--- src/rtl/nand_cpu_pkg.sv ---
// Shared CPU package: PC width, interrupt-controller state and defaults.
// PC_SIZE normally comes from nand_cpu.svh; a fallback keeps this slice standalone.
`ifndef PC_SIZE
`define PC_SIZE 16
`endif

package nand_cpu_pkg;

  localparam int unsigned PC_W             = `PC_SIZE;
  localparam int unsigned INTC_ID_W        = 4;
  localparam int unsigned INTC_VECTOR_BASE = 32'h10;
  localparam int unsigned INTC_VEC_STRIDE  = 4;

  typedef enum logic [1:0] {
    IDLE    = 2'd0,
    REQ     = 2'd1,
    SERVICE = 2'd2
  } intc_state_t;

  // Handler PC for a source id, wrapping to the PC width.
  function automatic logic [PC_W-1:0] intc_vector(input int unsigned base,
                                                  input int unsigned stride,
                                                  input logic [INTC_ID_W-1:0] id);
    int unsigned full;
    full = base + (32'(id) * stride);
    return PC_W'(full);
  endfunction

endpackage

--- src/rtl/interrupt_controller_priority_enc.sv ---
// Lowest-index-first priority encoder for the interrupt controller.
module intc_priority_enc
  import nand_cpu_pkg::*;
#(
  parameter int unsigned N = 4
) (
  input  logic [N-1:0]         req_i,
  output logic                 valid_c,
  output logic [INTC_ID_W-1:0] idx_c
);

  // Scan high to low so the lowest set index is the last one written.
  always_comb begin
    valid_c = 1'b0;
    idx_c   = '0;
    for (int i = int'(N) - 1; i >= 0; i--) begin
      if (req_i[i]) begin
        valid_c = 1'b1;
        idx_c   = INTC_ID_W'(i);
      end
    end
  end

endmodule

--- src/rtl/interrupt_controller.sv ---
// Interrupt controller: edge-detects irq lines, masks, prioritises and
// hands one interrupt at a time to the fetch unit until return-from-interrupt.
// Optional feature macro: INTC_WAKE_EN (halt-release wake pulse).
module interrupt_controller
  import nand_cpu_pkg::*;
#(
  parameter int unsigned NUM_IRQ     = 4,
  parameter int unsigned VECTOR_BASE = INTC_VECTOR_BASE,
  parameter int unsigned VEC_STRIDE  = INTC_VEC_STRIDE
) (
  input  logic                 clk,
  input  logic                 n_rst,
  input  logic [NUM_IRQ-1:0]   irq_in,
  input  logic                 en_we,
  input  logic [15:0]          en_wdata,
  input  logic                 int_ack,
  input  logic                 int_return,
  input  logic                 halted,
  output logic                 int_req,
  output logic [PC_W-1:0]      int_vector,
  output logic [INTC_ID_W-1:0] active_id,
  output logic                 in_service,
  output logic [NUM_IRQ-1:0]   pending,
  output logic                 wake
);

  intc_state_t          state_q, state_d;
  logic [NUM_IRQ-1:0]   prev_q;
  logic [NUM_IRQ-1:0]   pending_q, pending_d;
  logic [NUM_IRQ-1:0]   mask_q, mask_d;
  logic                 int_req_q, int_req_d;
  logic [PC_W-1:0]      vector_q, vector_d;
  logic [INTC_ID_W-1:0] active_id_q, active_id_d;
  logic                 in_service_q, in_service_d;

  logic [NUM_IRQ-1:0]   edge_c;
  logic [NUM_IRQ-1:0]   eligible_c;
  logic [NUM_IRQ-1:0]   ack_clr_c;
  logic                 sel_valid_c;
  logic [INTC_ID_W-1:0] sel_idx_c;

  // Upper enable bits are don't-care; halted only matters with the wake feature.
  logic unused_in_c;
  assign unused_in_c = ^{en_wdata, halted};

  assign edge_c     = irq_in & ~prev_q;
  assign eligible_c = pending_q & mask_q;

  intc_priority_enc #(
    .N (NUM_IRQ)
  ) u_prio (
    .req_i   (eligible_c),
    .valid_c (sel_valid_c),
    .idx_c   (sel_idx_c)
  );

  // Next-state for pending, mask and the request/service FSM.
  always_comb begin
    state_d      = state_q;
    int_req_d    = int_req_q;
    vector_d     = vector_q;
    active_id_d  = active_id_q;
    in_service_d = in_service_q;
    mask_d       = mask_q;
    ack_clr_c    = '0;

    if (en_we) begin
      mask_d = en_wdata[NUM_IRQ-1:0];
    end

    case (state_q)
      IDLE: begin
        if (sel_valid_c) begin
          state_d     = REQ;
          int_req_d   = 1'b1;
          active_id_d = sel_idx_c;
          vector_d    = intc_vector(VECTOR_BASE, VEC_STRIDE, sel_idx_c);
        end
      end
      REQ: begin
        if (int_ack) begin
          state_d      = SERVICE;
          int_req_d    = 1'b0;
          in_service_d = 1'b1;
          ack_clr_c    = NUM_IRQ'(1) << active_id_q;
        end
      end
      SERVICE: begin
        if (int_return) begin
          state_d      = IDLE;
          in_service_d = 1'b0;
        end
      end
      default: begin
        state_d = IDLE;
      end
    endcase

    // A fresh edge wins over the acknowledge clear.
    pending_d = (pending_q & ~ack_clr_c) | edge_c;
  end

  // State registers with synchronous active-low reset.
  always_ff @(posedge clk) begin
    if (!n_rst) begin
      state_q      <= IDLE;
      prev_q       <= '0;
      pending_q    <= '0;
      mask_q       <= '0;
      int_req_q    <= 1'b0;
      vector_q     <= '0;
      active_id_q  <= '0;
      in_service_q <= 1'b0;
    end else begin
      state_q      <= state_d;
      prev_q       <= irq_in;
      pending_q    <= pending_d;
      mask_q       <= mask_d;
      int_req_q    <= int_req_d;
      vector_q     <= vector_d;
      active_id_q  <= active_id_d;
      in_service_q <= in_service_d;
    end
  end

`ifdef INTC_WAKE_EN
  logic wake_q, wake_d;
  logic armed_q, armed_d;
  logic any_elig_c;

  assign any_elig_c = |eligible_c;

  // One wake pulse per halted-with-eligible episode.
  always_comb begin
    wake_d  = halted & any_elig_c & armed_q;
    armed_d = armed_q;
    if (!halted || !any_elig_c) begin
      armed_d = 1'b1;
    end else if (wake_d) begin
      armed_d = 1'b0;
    end
  end

  // Wake pulse and re-arm registers.
  always_ff @(posedge clk) begin
    if (!n_rst) begin
      wake_q  <= 1'b0;
      armed_q <= 1'b1;
    end else begin
      wake_q  <= wake_d;
      armed_q <= armed_d;
    end
  end

  assign wake = wake_q;
`else
  assign wake = 1'b0;
`endif

  assign int_req    = int_req_q;
  assign int_vector = vector_q;
  assign active_id  = active_id_q;
  assign in_service = in_service_q;
  assign pending    = pending_q;

endmodule

--- config.mk ---
export PLATFORM = ihp-sg13g2
export DESIGN_NAME = interrupt_controller
export DESIGN_NICKNAME = d
export VERILOG_FILES = /design/src/rtl/nand_cpu_pkg.sv /design/src/rtl/interrupt_controller_priority_enc.sv /design/src/rtl/interrupt_controller.sv
export SDC_FILE = /design/constraint.sdc
export NUM_CORES = 1
export LEC_CHECK = 0
export BUFFER_PORTS_ARGS = -buffer_cell sg13g2_buf_2
export CORE_ASPECT_RATIO = 1.25
export CORE_UTILIZATION = 40
export DETAILED_ROUTE_END_ITERATION = 10
export PLACE_DENSITY = 0.7
export SYNTH_ARGS = -nofsm -noshare
export SYNTH_HDL_FRONTEND = slang
export SYNTH_HIERARCHICAL = 1
export SYNTH_SLANG_ARGS = --single-unit
--- constraint.sdc ---
create_clock -name clk -period 0.8 [get_ports clk]
set_input_delay 0.12 -clock clk [delete_from_list [all_inputs] [get_ports clk]]
set_output_delay 0.12 -clock clk [all_outputs]
set_load 0.01 [all_outputs]
==> impl_metrics.json, run 1 <==
{
  "vdd.ir_drop.worst_mv": 7.80,
  "crit_fanout": 7,
  "seq_area_frac_synth_pct": 53.8,
  "setup_viol_count_final": 9,
  "grtUsagemetal2_pct": 13.4,
  "die_h_um": 116,
  "grt.metal3_usage_pct": 7.02,
  "cts_buffers": 5,
  "powerDensity_nw_per_um2": 903,
  "hpwl_um": 3280,
  "root_buffer": "buf_4",
  "grt_pass1_vias": 1001,
  "hold_path.class": "in -> reg",
  "maxSlewViolCount": 0,
  "fin_skew_ns": 0.00411,
  "yosys-top-cells-count": "dfrbpq_1 (23), buf_1 (16), a21oi_1 (14)",
  "syn_avg_cell_area_sq_um": 15.9,
  "finalWirelength_um": 4050,
  "cp.required_ns": 0.86,
  "antenna_found_initial": 0,
  "cpMaxStageDelayCell": "dfrbpq_2",
  "cap_violations": 0,
  "fin_cells": 207,
  "n_tap_cell": 0,
  "overflow": 0,
  "placed_cells": 197,
  "finalPower_mw": 2.49,
  "yosys_register_bits": 23,
  "antenna_cells": 0,
  "min_period_ns": 0.915,
  "crit_path_max_incr_delay_ns": 0.19,
  "vias": 1005,
  "rows": 21,
  "post-place-ws_ns": -0.122,
  "crit_type": "reg -> reg",
  "initial_utilization_pct": 41.0,
  "yosysTopAreaCell": "dfrbpq_1",
  "design.core.area_sq_um": 5110,
  "worstPathCellList": "and2_1 > nor2_2 > nand3b_1 > buf_2 > nand2b_2 > o21ai_1 > a21oi_1",
  "cp-start-kind": "register",
  "synth_most_common_cell": "dfrbpq_1",
  "cts_tree": "done",
  "cp.buffers_inverters": 1,
  "final_nets": 232,
  "fin_crit_sh_pct": 114,
  "gp_congestion": 0.472,
  "synth_cell_types": 27,
  "ios": 53,
  "cp-end-kind": "register",
  "relSlewSlack_pct": 93.9,
  "synth_flop_cell": "dfrbpq_1",
  "cts_max_path_buffers": 2,
  "stdcell_area_sq_um": 2750,
  "areaGrowthSynthToFinish_pct": 31.5,
  "clock_sinks": 23,
  "first_pass_iters": 4,
  "die_x_um": 99.7,
  "worst_slew_pin_slew_ns": 0.153,
  "tns_ns": -0.838,
  "synth_top_area_share_pct": 53.8,
  "synthCells": 132,
  "track_usage_pct": 4.96,
  "status": "complete, but fails checks",
  "ys_top_cells_by_area": "dfrbpq_1 (54%), a21oi_1 (6.1%), buf_1 (5.5%)",
  "clock.fmax_mhz": 1090,
  "r2r_slack_ns": -0.11,
  "clk_latency_ns": 0.19,
  "utilization_pct": 53.9,
  "clk_pin_slew_worst_paths_ns": 0.04,
  "use_metal4_pct": 0,
  "grt_start_max_net_pins": 9,
  "grt.busiest_layer": "Metal2",
  "rsz0062_at_grt": "yes",
  "drtIter0Drc": 55,
  "grt_pass1_wl_um": 6180,
  "hold_violations": 0,
  "via_per_inst": 4.86,
  "htree_levels": 2,
  "dieArea_sq_um": 11600,
  "ys_warn_count": 4,
  "whs_ns": 0.0832,
  "drive_above_1_share_pct": 22.7,
  "wl_per_cell_um": 19.5,
  "drv_fanout": 0,
  "violations": "setup timing",
  "drc_errors": 0,
  "placed_area_sq_um": 2620,
  "leakagePower_nw": 155,
  "arrival_ns": 0.98,
  "drtAntennaViolNets": 0,
  "placement.io_buffers": 27,
  "netlist_area_sq_um": 2090,
  "crit_family": "simple AND/OR/NAND/NOR gates",
  "setup_slack_ns": -0.115
}
final timing paths:
| kind | start | endpoint | cells after the start |
|---|---|---|---|
| setup reg to reg | pending[2]$_SDFF_PN0_ | active_id[1]$_SDFFE_PN0P_ | 7 |
| setup / recovery | pending[2]$_SDFF_PN0_ | active_id[1]$_SDFFE_PN0P_ | 7 |
| hold / removal | irq_in[3] | prev_q[3]$_SDFF_PN0_ | 2 |
| hold reg to reg | int_vector[6]$_SDFFE_PN0P_ | int_vector[6]$_SDFFE_PN0P_ | 2 |
cells in the final DEF, fill, tap and decap left out:
| cell type | n |
|---|---|
| nor4_2 | 2 |
| a21oi_2 | 1 |
| and2_1 | 8 |
| nand2b_1 | 11 |
| nand3_1 | 5 |
| nand3b_1 | 3 |
| buf_2 | 28 |
| a21o_1 | 1 |
| buf_1 | 26 |
| nand2_1 | 10 |
| nor3_1 | 4 |
| nor2_1 | 1 |
| nor2b_2 | 1 |
| or2_1 | 1 |
| o21ai_1 | 11 |
| nor4_1 | 2 |
| xor2_1 | 1 |
| inv_1 | 4 |
| nor2b_1 | 1 |
| tielo | 14 |
| nor2_2 | 1 |
| inv_2 | 2 |
| tiehi | 23 |
| dfrbpq_1 | 18 |
| buf_4 | 5 |
| a21oi_1 | 14 |
| dfrbpq_2 | 5 |
| nand2b_2 | 2 |
| nand4_1 | 1 |
| a22oi_1 | 1 |
area by class of cell:
cell class                      instances  area [sq um]
Fill cell                             312          2350
Sequential cell                        23          1140
Multi-Input combinational cell         82           798
Timing Repair Buffer                   52           428
Tie cell                               37           269
Clock buffer                            7          87.1
Inverter                                5          30.8
Clock inverter                          1          5.44
cells by family (layout without fill, tap and decap cells):
logic type / after synthesis / in the layout / synth area share, %
other: 3 / 37 / 1.04
flip-flops: 23 / 23 / 53.8
XOR/XNOR: 1 / 1 / 0.693
AO/OA/AOI/OAI: 28 / 28 / 12.7
AND/OR/NAND/NOR: 53 / 53 / 23.5
buffers and inverters: 24 / 65 / 8.32
repair_timing:
item / in CTS / in global routing
hold buffers: 0 / 0
setup buffers: 2 / 1
setup endpoints to repair: 10 / 13
resized for setup: 2 / 3
pin swaps: 8 / 6
gates cloned: 0 / 0
layer usage:
layer | vias to the layer above | wire (um) | share of wire (%)
Metal1 | 557 | - | -
Metal2 | 438 | 2520 | 62
Metal3 | 10 | 1500 | 37
Metal4 | 0 | 30 | 0.74
Metal5 | - | 0 | 0
power by group:
part	switching, mW	total (mW)	internal, mW
Clock	0.259	0.522	0.262
Sequential	0.0299	1.68	1.65
Combinational	0.159	0.286	0.127
Total	0.448	2.49	2.04
sequential cells by signal, summed over array words and instances (netlist names):
register    flops
in_service      1
int_req         1
prev_q          4
state_q         2
active_id       4
int_vector      3
mask_q          4
pending         4
Power figures use the tool's default switching activity.
==> inputs of run 2 (changes only) <==
--- a/config.mk
+++ b/config.mk
@@ -7,9 +7,10 @@
 export LEC_CHECK = 0
 export BUFFER_PORTS_ARGS = -buffer_cell sg13g2_buf_2
 export CORE_ASPECT_RATIO = 1.25
+export CORE_MARGIN = 30
 export CORE_UTILIZATION = 40
 export DETAILED_ROUTE_END_ITERATION = 10
-export PLACE_DENSITY = 0.7
+export PLACE_DENSITY = 0.68
 export SYNTH_ARGS = -nofsm -noshare
 export SYNTH_HDL_FRONTEND = slang
 export SYNTH_HIERARCHICAL = 1
==> constraint.sdc (replaced) <==
create_clock -name clk -period 1.1 [get_ports clk]
set_input_delay 0.165 -clock clk [delete_from_list [all_inputs] [get_ports clk]]
set_output_delay 0.165 -clock clk [all_outputs]
set_load 0.01 [all_outputs]
==> impl_metrics.json, run 2 (synthesized netlist as in run 1, its figures left out) <==
{
  "status": "finished, final reports clean",
  "clock_sinks": 23,
  "design.core.area_sq_um": 5110,
  "pwr-share-clk_pct": 19.7,
  "powerDensity_nw_per_um2": 684,
  "nFillCells": 308,
  "cts_resized": 0,
  "hold_path.class": "in -> reg",
  "final_nets": 214,
  "overflow": 0,
  "internal_power_mw": 1.44,
  "switching_power_mw": 0.313,
  "dieArea_sq_um": 17600,
  "antenna_cells": 0,
  "antenna_found_initial": 0,
  "setup_viol_count_final": 0,
  "cts_buffers": 5,
  "drive_above_1_share_pct": 20.3,
  "maxSlewViolCount": 0,
  "n_tap_cell": 0,
  "clock.fmax_mhz": 984,
  "die_h_um": 141,
  "track_usage_pct": 3.61,
  "gp_congestion": 0.526,
  "rows": 21,
  "cts_hold_buf": 0,
  "grt_pass1_vias": 983,
  "min_period_ns": 1.02,
  "fin_crit_sh_pct": 92.4,
  "via_per_inst": 4.91,
  "final_common_cell": "buf_2",
  "crit_type": "reg -> reg",
  "clk_latency_ns": 0.19,
  "placed_cells": 180,
  "comb_power_share_pct": 10.9,
  "tns_ns": 0,
  "cp-end-kind": "register",
  "grt_start_max_net_pins": 9,
  "cp-start-kind": "register",
  "postCtsSetupBuffers": 0,
  "hpwl_um": 3720,
  "hold_violations": 0,
  "rsz0062_at_grt": "no",
  "vdd.ir_drop.worst_mv": 4.15,
  "die_x_um": 125,
  "cts_tree": "done",
  "worst_slew_pin_slew_ns": 0.173,
  "relSlewSlack_pct": 93.1,
  "wl_per_cell_um": 23.7,
  "cap_violations": 0,
  "pwr-share-seq_pct": 69.4,
  "areaGrowthSynthToFinish_pct": 22.8,
  "drtIter0Drc": 19,
  "drc_errors": 0,
  "drv_fanout": 0,
  "clk_pin_slew_worst_paths_ns": 0.04,
  "fin_cells": 187,
  "finalWirelength_um": 4440,
  "ios": 53,
  "initial_utilization_pct": 41.0,
  "cp.required_ns": 1.16,
  "drtAntennaViolNets": 0,
  "finalPower_mw": 1.76,
  "root_buffer": "buf_4",
  "placement.io_buffers": 27,
  "crit_fanout": 7,
  "fin_skew_ns": 0.00294,
  "vias": 919,
  "first_pass_iters": 3,
  "final_cell_mix": "buf_2 (27), dfrbpq_1 (23), tiehi (23)",
  "cts_max_path_buffers": 2,
  "leakagePower_nw": 167,
  "grt_pass1_wl_um": 6560,
  "htree_levels": 2,
  "arrival_ns": 1.07,
  "switching_share_pct": 17.8
}
## run 2: cell count changes in the layout (fill, tap and decap cells not counted)
cell,before,now
nand2b_1,11,12
dfrbpq_1,18,23
nor4_2,2,0
nand2b_2,2,1
buf_1,26,7
nor4_1,2,4
buf_2,28,27
dfrbpq_2,5,0
## run 2: cell type report
type                       count  area (sq um)  share of cell area, %
timing repair buffer          34           296                   11.5
sequential                    23          1130                   43.8
clock inverter                 1          5.44                  0.212
inverter                       5          30.8                   1.20
tie                           37           269                   10.4
multi-input combinational     82           771                   30.0
clock buffer                   5          72.6                   2.82
## run 2: power by group through the flow
stage                     Clock (mW)  Sequential [mW]  Combinational [mW]
final                          0.347             1.22               0.191
after global routing           0.393             1.22               0.213
after CTS                      0.359             1.22               0.185
after detailed placement           0             1.23               0.184
after global placement             0             1.23               0.179
after floorplan                    0             1.23               0.118
## run 2: path summary, 6_finish.rpt
check / start / to / slack [ns] / depth (start not counted)
setup / recovery: pending[0]$_SDFF_PN0_ / int_vector[5]$_SDFFE_PN0P_ / 0.08 / 5
hold / removal: irq_in[0] / prev_q[0]$_SDFF_PN0_ / 0.13 / 2
setup reg to reg: pending[0]$_SDFF_PN0_ / int_vector[5]$_SDFFE_PN0P_ / 0.08 / 5
hold reg to reg: int_vector[5]$_SDFFE_PN0P_ / int_vector[5]$_SDFFE_PN0P_ / 0.30 / 2
## run 2: worst max-delay path, cell delays in order, from the launching register on
cell      delay (ns)
dfrbpq_1        0.21
and2_1          0.13
nand3b_1        0.13
nor2b_2         0.20
a21oi_1         0.10
nor3_1          0.11
## run 2: metrics by stage
step	util, %	hold WS (ns)	worst slack [ns]	cell area, sq um
2_1_floorplan	-	0.261	0.206	2340
3_3_place_gp	48.7	0.280	0.120	2490
3_5_place_dp	48.7	0.290	0.0882	2490
4_1_cts	50.2	0.128	0.0734	2560
5_1_grt	50.4	0.120	0.0109	2570
6_report	50.4	0.134	0.0836	2570
## run 2: routing by layer
| layer | wire [um] | track usage [%] |
|---|---|---|
| Metal5 | 0 | 0 |
| Metal4 | 39 | 0 |
| Metal3 | 1670 | 5.09 |
| Metal2 | 2730 | 9.97 |
==> inputs of run 3 (changes only) <==
--- a/config.mk
+++ b/config.mk
@@ -9,6 +9,7 @@
 export CORE_ASPECT_RATIO = 1.25
 export CORE_MARGIN = 30
 export CORE_UTILIZATION = 40
+export CTS_BUF_LIST = sg13g2_buf_8
 export DETAILED_ROUTE_END_ITERATION = 10
 export PLACE_DENSITY = 0.68
 export SYNTH_ARGS = -nofsm -noshare
==> impl_metrics.json, run 3 (synthesized netlist as in run 1, its figures left out) <==
{
  "placement.io_buffers": 27,
  "antenna_cells": 0,
  "root_buffer": "buf_8",
  "setup_viol_count_final": 0,
  "cp-start-kind": "register",
  "fin_crit_sh_pct": 92.4,
  "overflow": 0,
  "initial_utilization_pct": 41.0,
  "final_cell_mix": "buf_2 (27), dfrbpq_1 (23), tiehi (23)",
  "drc_errors": 0,
  "htree_levels": 2,
  "first_pass_iters": 4,
  "nFillCells": 305,
  "track_usage_pct": 3.52,
  "powerDensity_nw_per_um2": 747,
  "pwr-share-clk_pct": 27.5,
  "hold_violations": 0,
  "crit_fanout": 7,
  "relSlewSlack_pct": 93.1,
  "clk_latency_ns": 0.14,
  "finalWirelength_um": 4400,
  "final_common_cell": "buf_2",
  "vdd.ir_drop.worst_mv": 4.96,
  "cpMaxStageDelayCell": "dfrbpq_1",
  "cts_tree": "done",
  "cts_max_path_buffers": 2,
  "die_h_um": 141,
  "switching_power_mw": 0.336,
  "grt_pass1_wl_um": 6520,
  "dieArea_sq_um": 17600,
  "cts_resized": 0,
  "via_per_inst": 4.92,
  "min_period_ns": 1.02,
  "cp.required_ns": 1.10,
  "design.core.area_sq_um": 5110,
  "crit_type": "reg -> reg",
  "ios": 53,
  "grt_pass1_vias": 972,
  "comb_power_share_pct": 9.8,
  "fin_cells": 187,
  "rsz0062_at_grt": "no",
  "worstPathCellList": "and2_1 > nand3b_1 > nor2b_2 > a21oi_1 > nor3_1",
  "cp.buffers_inverters": 0,
  "wl_per_cell_um": 23.5,
  "gp_congestion": 0.526,
  "rows": 21,
  "clock_sinks": 23,
  "cts_buffers": 5,
  "switching_share_pct": 17.2,
  "die_x_um": 125,
  "hold_path.class": "in -> reg",
  "antenna_found_initial": 0,
  "internal_power_mw": 1.62,
  "tns_ns": 0,
  "leakagePower_nw": 166,
  "crit_path_max_incr_delay_ns": 0.20,
  "pwr-share-seq_pct": 62.7,
  "cp-end-kind": "register",
  "drive_above_1_share_pct": 20.3,
  "areaGrowthSynthToFinish_pct": 25.0,
  "clock.fmax_mhz": 984,
  "worst_slew_pin_slew_ns": 0.174,
  "hpwl_um": 3720,
  "cap_violations": 0,
  "placed_cells": 180,
  "final_nets": 214,
  "drtAntennaViolNets": 0,
  "grt_start_max_net_pins": 9,
  "fin_skew_ns": 0.00104,
  "drtIter0Drc": 36,
  "utilization_pct": 51.2,
  "drv_fanout": 0,
  "crit_family": "simple AND/OR/NAND/NOR gates",
  "n_tap_cell": 0,
  "status": "finished, final reports clean",
  "clk_pin_slew_worst_paths_ns": 0.03,
  "maxSlewViolCount": 0,
  "vias": 920,
  "arrival_ns": 1.02
}
[run 3: cell types whose count changed in the layout (fill, tap and decap cells not counted)]
cell | before | now
buf_4 | 5 | 0
buf_8 | 0 | 5
[run 3: power by group through the flow]
stage | combinational [mW] | sequential (mW) | clock (mW)
after global routing | 0.213 | 1.23 | 0.586
final | 0.191 | 1.22 | 0.537
after detailed placement | 0.184 | 1.23 | 0
after CTS | 0.185 | 1.23 | 0.552
after floorplan | 0.118 | 1.23 | 0
after global placement | 0.179 | 1.23 | 0
[run 3: worst register-to-register path, stage by stage, from the launching register on]
cell	delay, ns
dfrbpq_1	0.20
and2_1	0.13
nand3b_1	0.13
nor2b_2	0.20
a21oi_1	0.10
nor3_1	0.11
[run 3: what timing repair did]
action                                  4_1_cts  5_1_grt
hold buffers                                  0        0
endpoints found under the setup margin        0        1
setup buffers                                 0        1
hold endpoints to repair                      0        0
[run 3: metrics by stage]
step / setup slack [ns] / hold WS, ns / power [mW] / instance area (sq um)
detailed placement: 0.0882 / 0.290 / 1.42 / 2490
finish: 0.0835 / 0.186 / 1.95 / 2620
global route: 0.0117 / 0.182 / 2.03 / 2620
CTS: 0.0763 / 0.183 / 1.96 / 2610
floorplan: 0.206 / 0.261 / 1.35 / 2340
global placement: 0.120 / 0.280 / 1.41 / 2490
[run 3: worst paths after layout]
kind,from,to,slack [ns],depth (start not counted)
min,irq_in[0],prev_q[0]$_SDFF_PN0_,0.19,2
min reg2reg,int_vector[5]$_SDFFE_PN0P_,int_vector[5]$_SDFFE_PN0P_,0.30,2
max,pending[0]$_SDFF_PN0_,int_vector[5]$_SDFFE_PN0P_,0.08,5
max reg2reg,pending[0]$_SDFF_PN0_,int_vector[5]$_SDFFE_PN0P_,0.08,5
[run 3: final cells by class]
| cell class | count | area [sq um] | area share, % |
|---|---|---|---|
| tie cells | 37 | 269 | 10.3 |
| clock inverters | 1 | 5.44 | 0.208 |
| multi-input cells | 82 | 771 | 29.5 |
| repair buffers | 34 | 296 | 11.3 |
| inverters | 5 | 30.8 | 1.18 |
| clock buffers | 5 | 118 | 4.51 |
| flip-flops and latches | 23 | 1130 | 43.1 |
[run 3: routing by layer]
| layer | wire, um | GRT usage [%] |
|---|---|---|
| Metal5 | 0 | 0 |
| Metal4 | 36 | 0 |
| Metal3 | 1660 | 5.03 |
| Metal2 | 2700 | 9.62 |
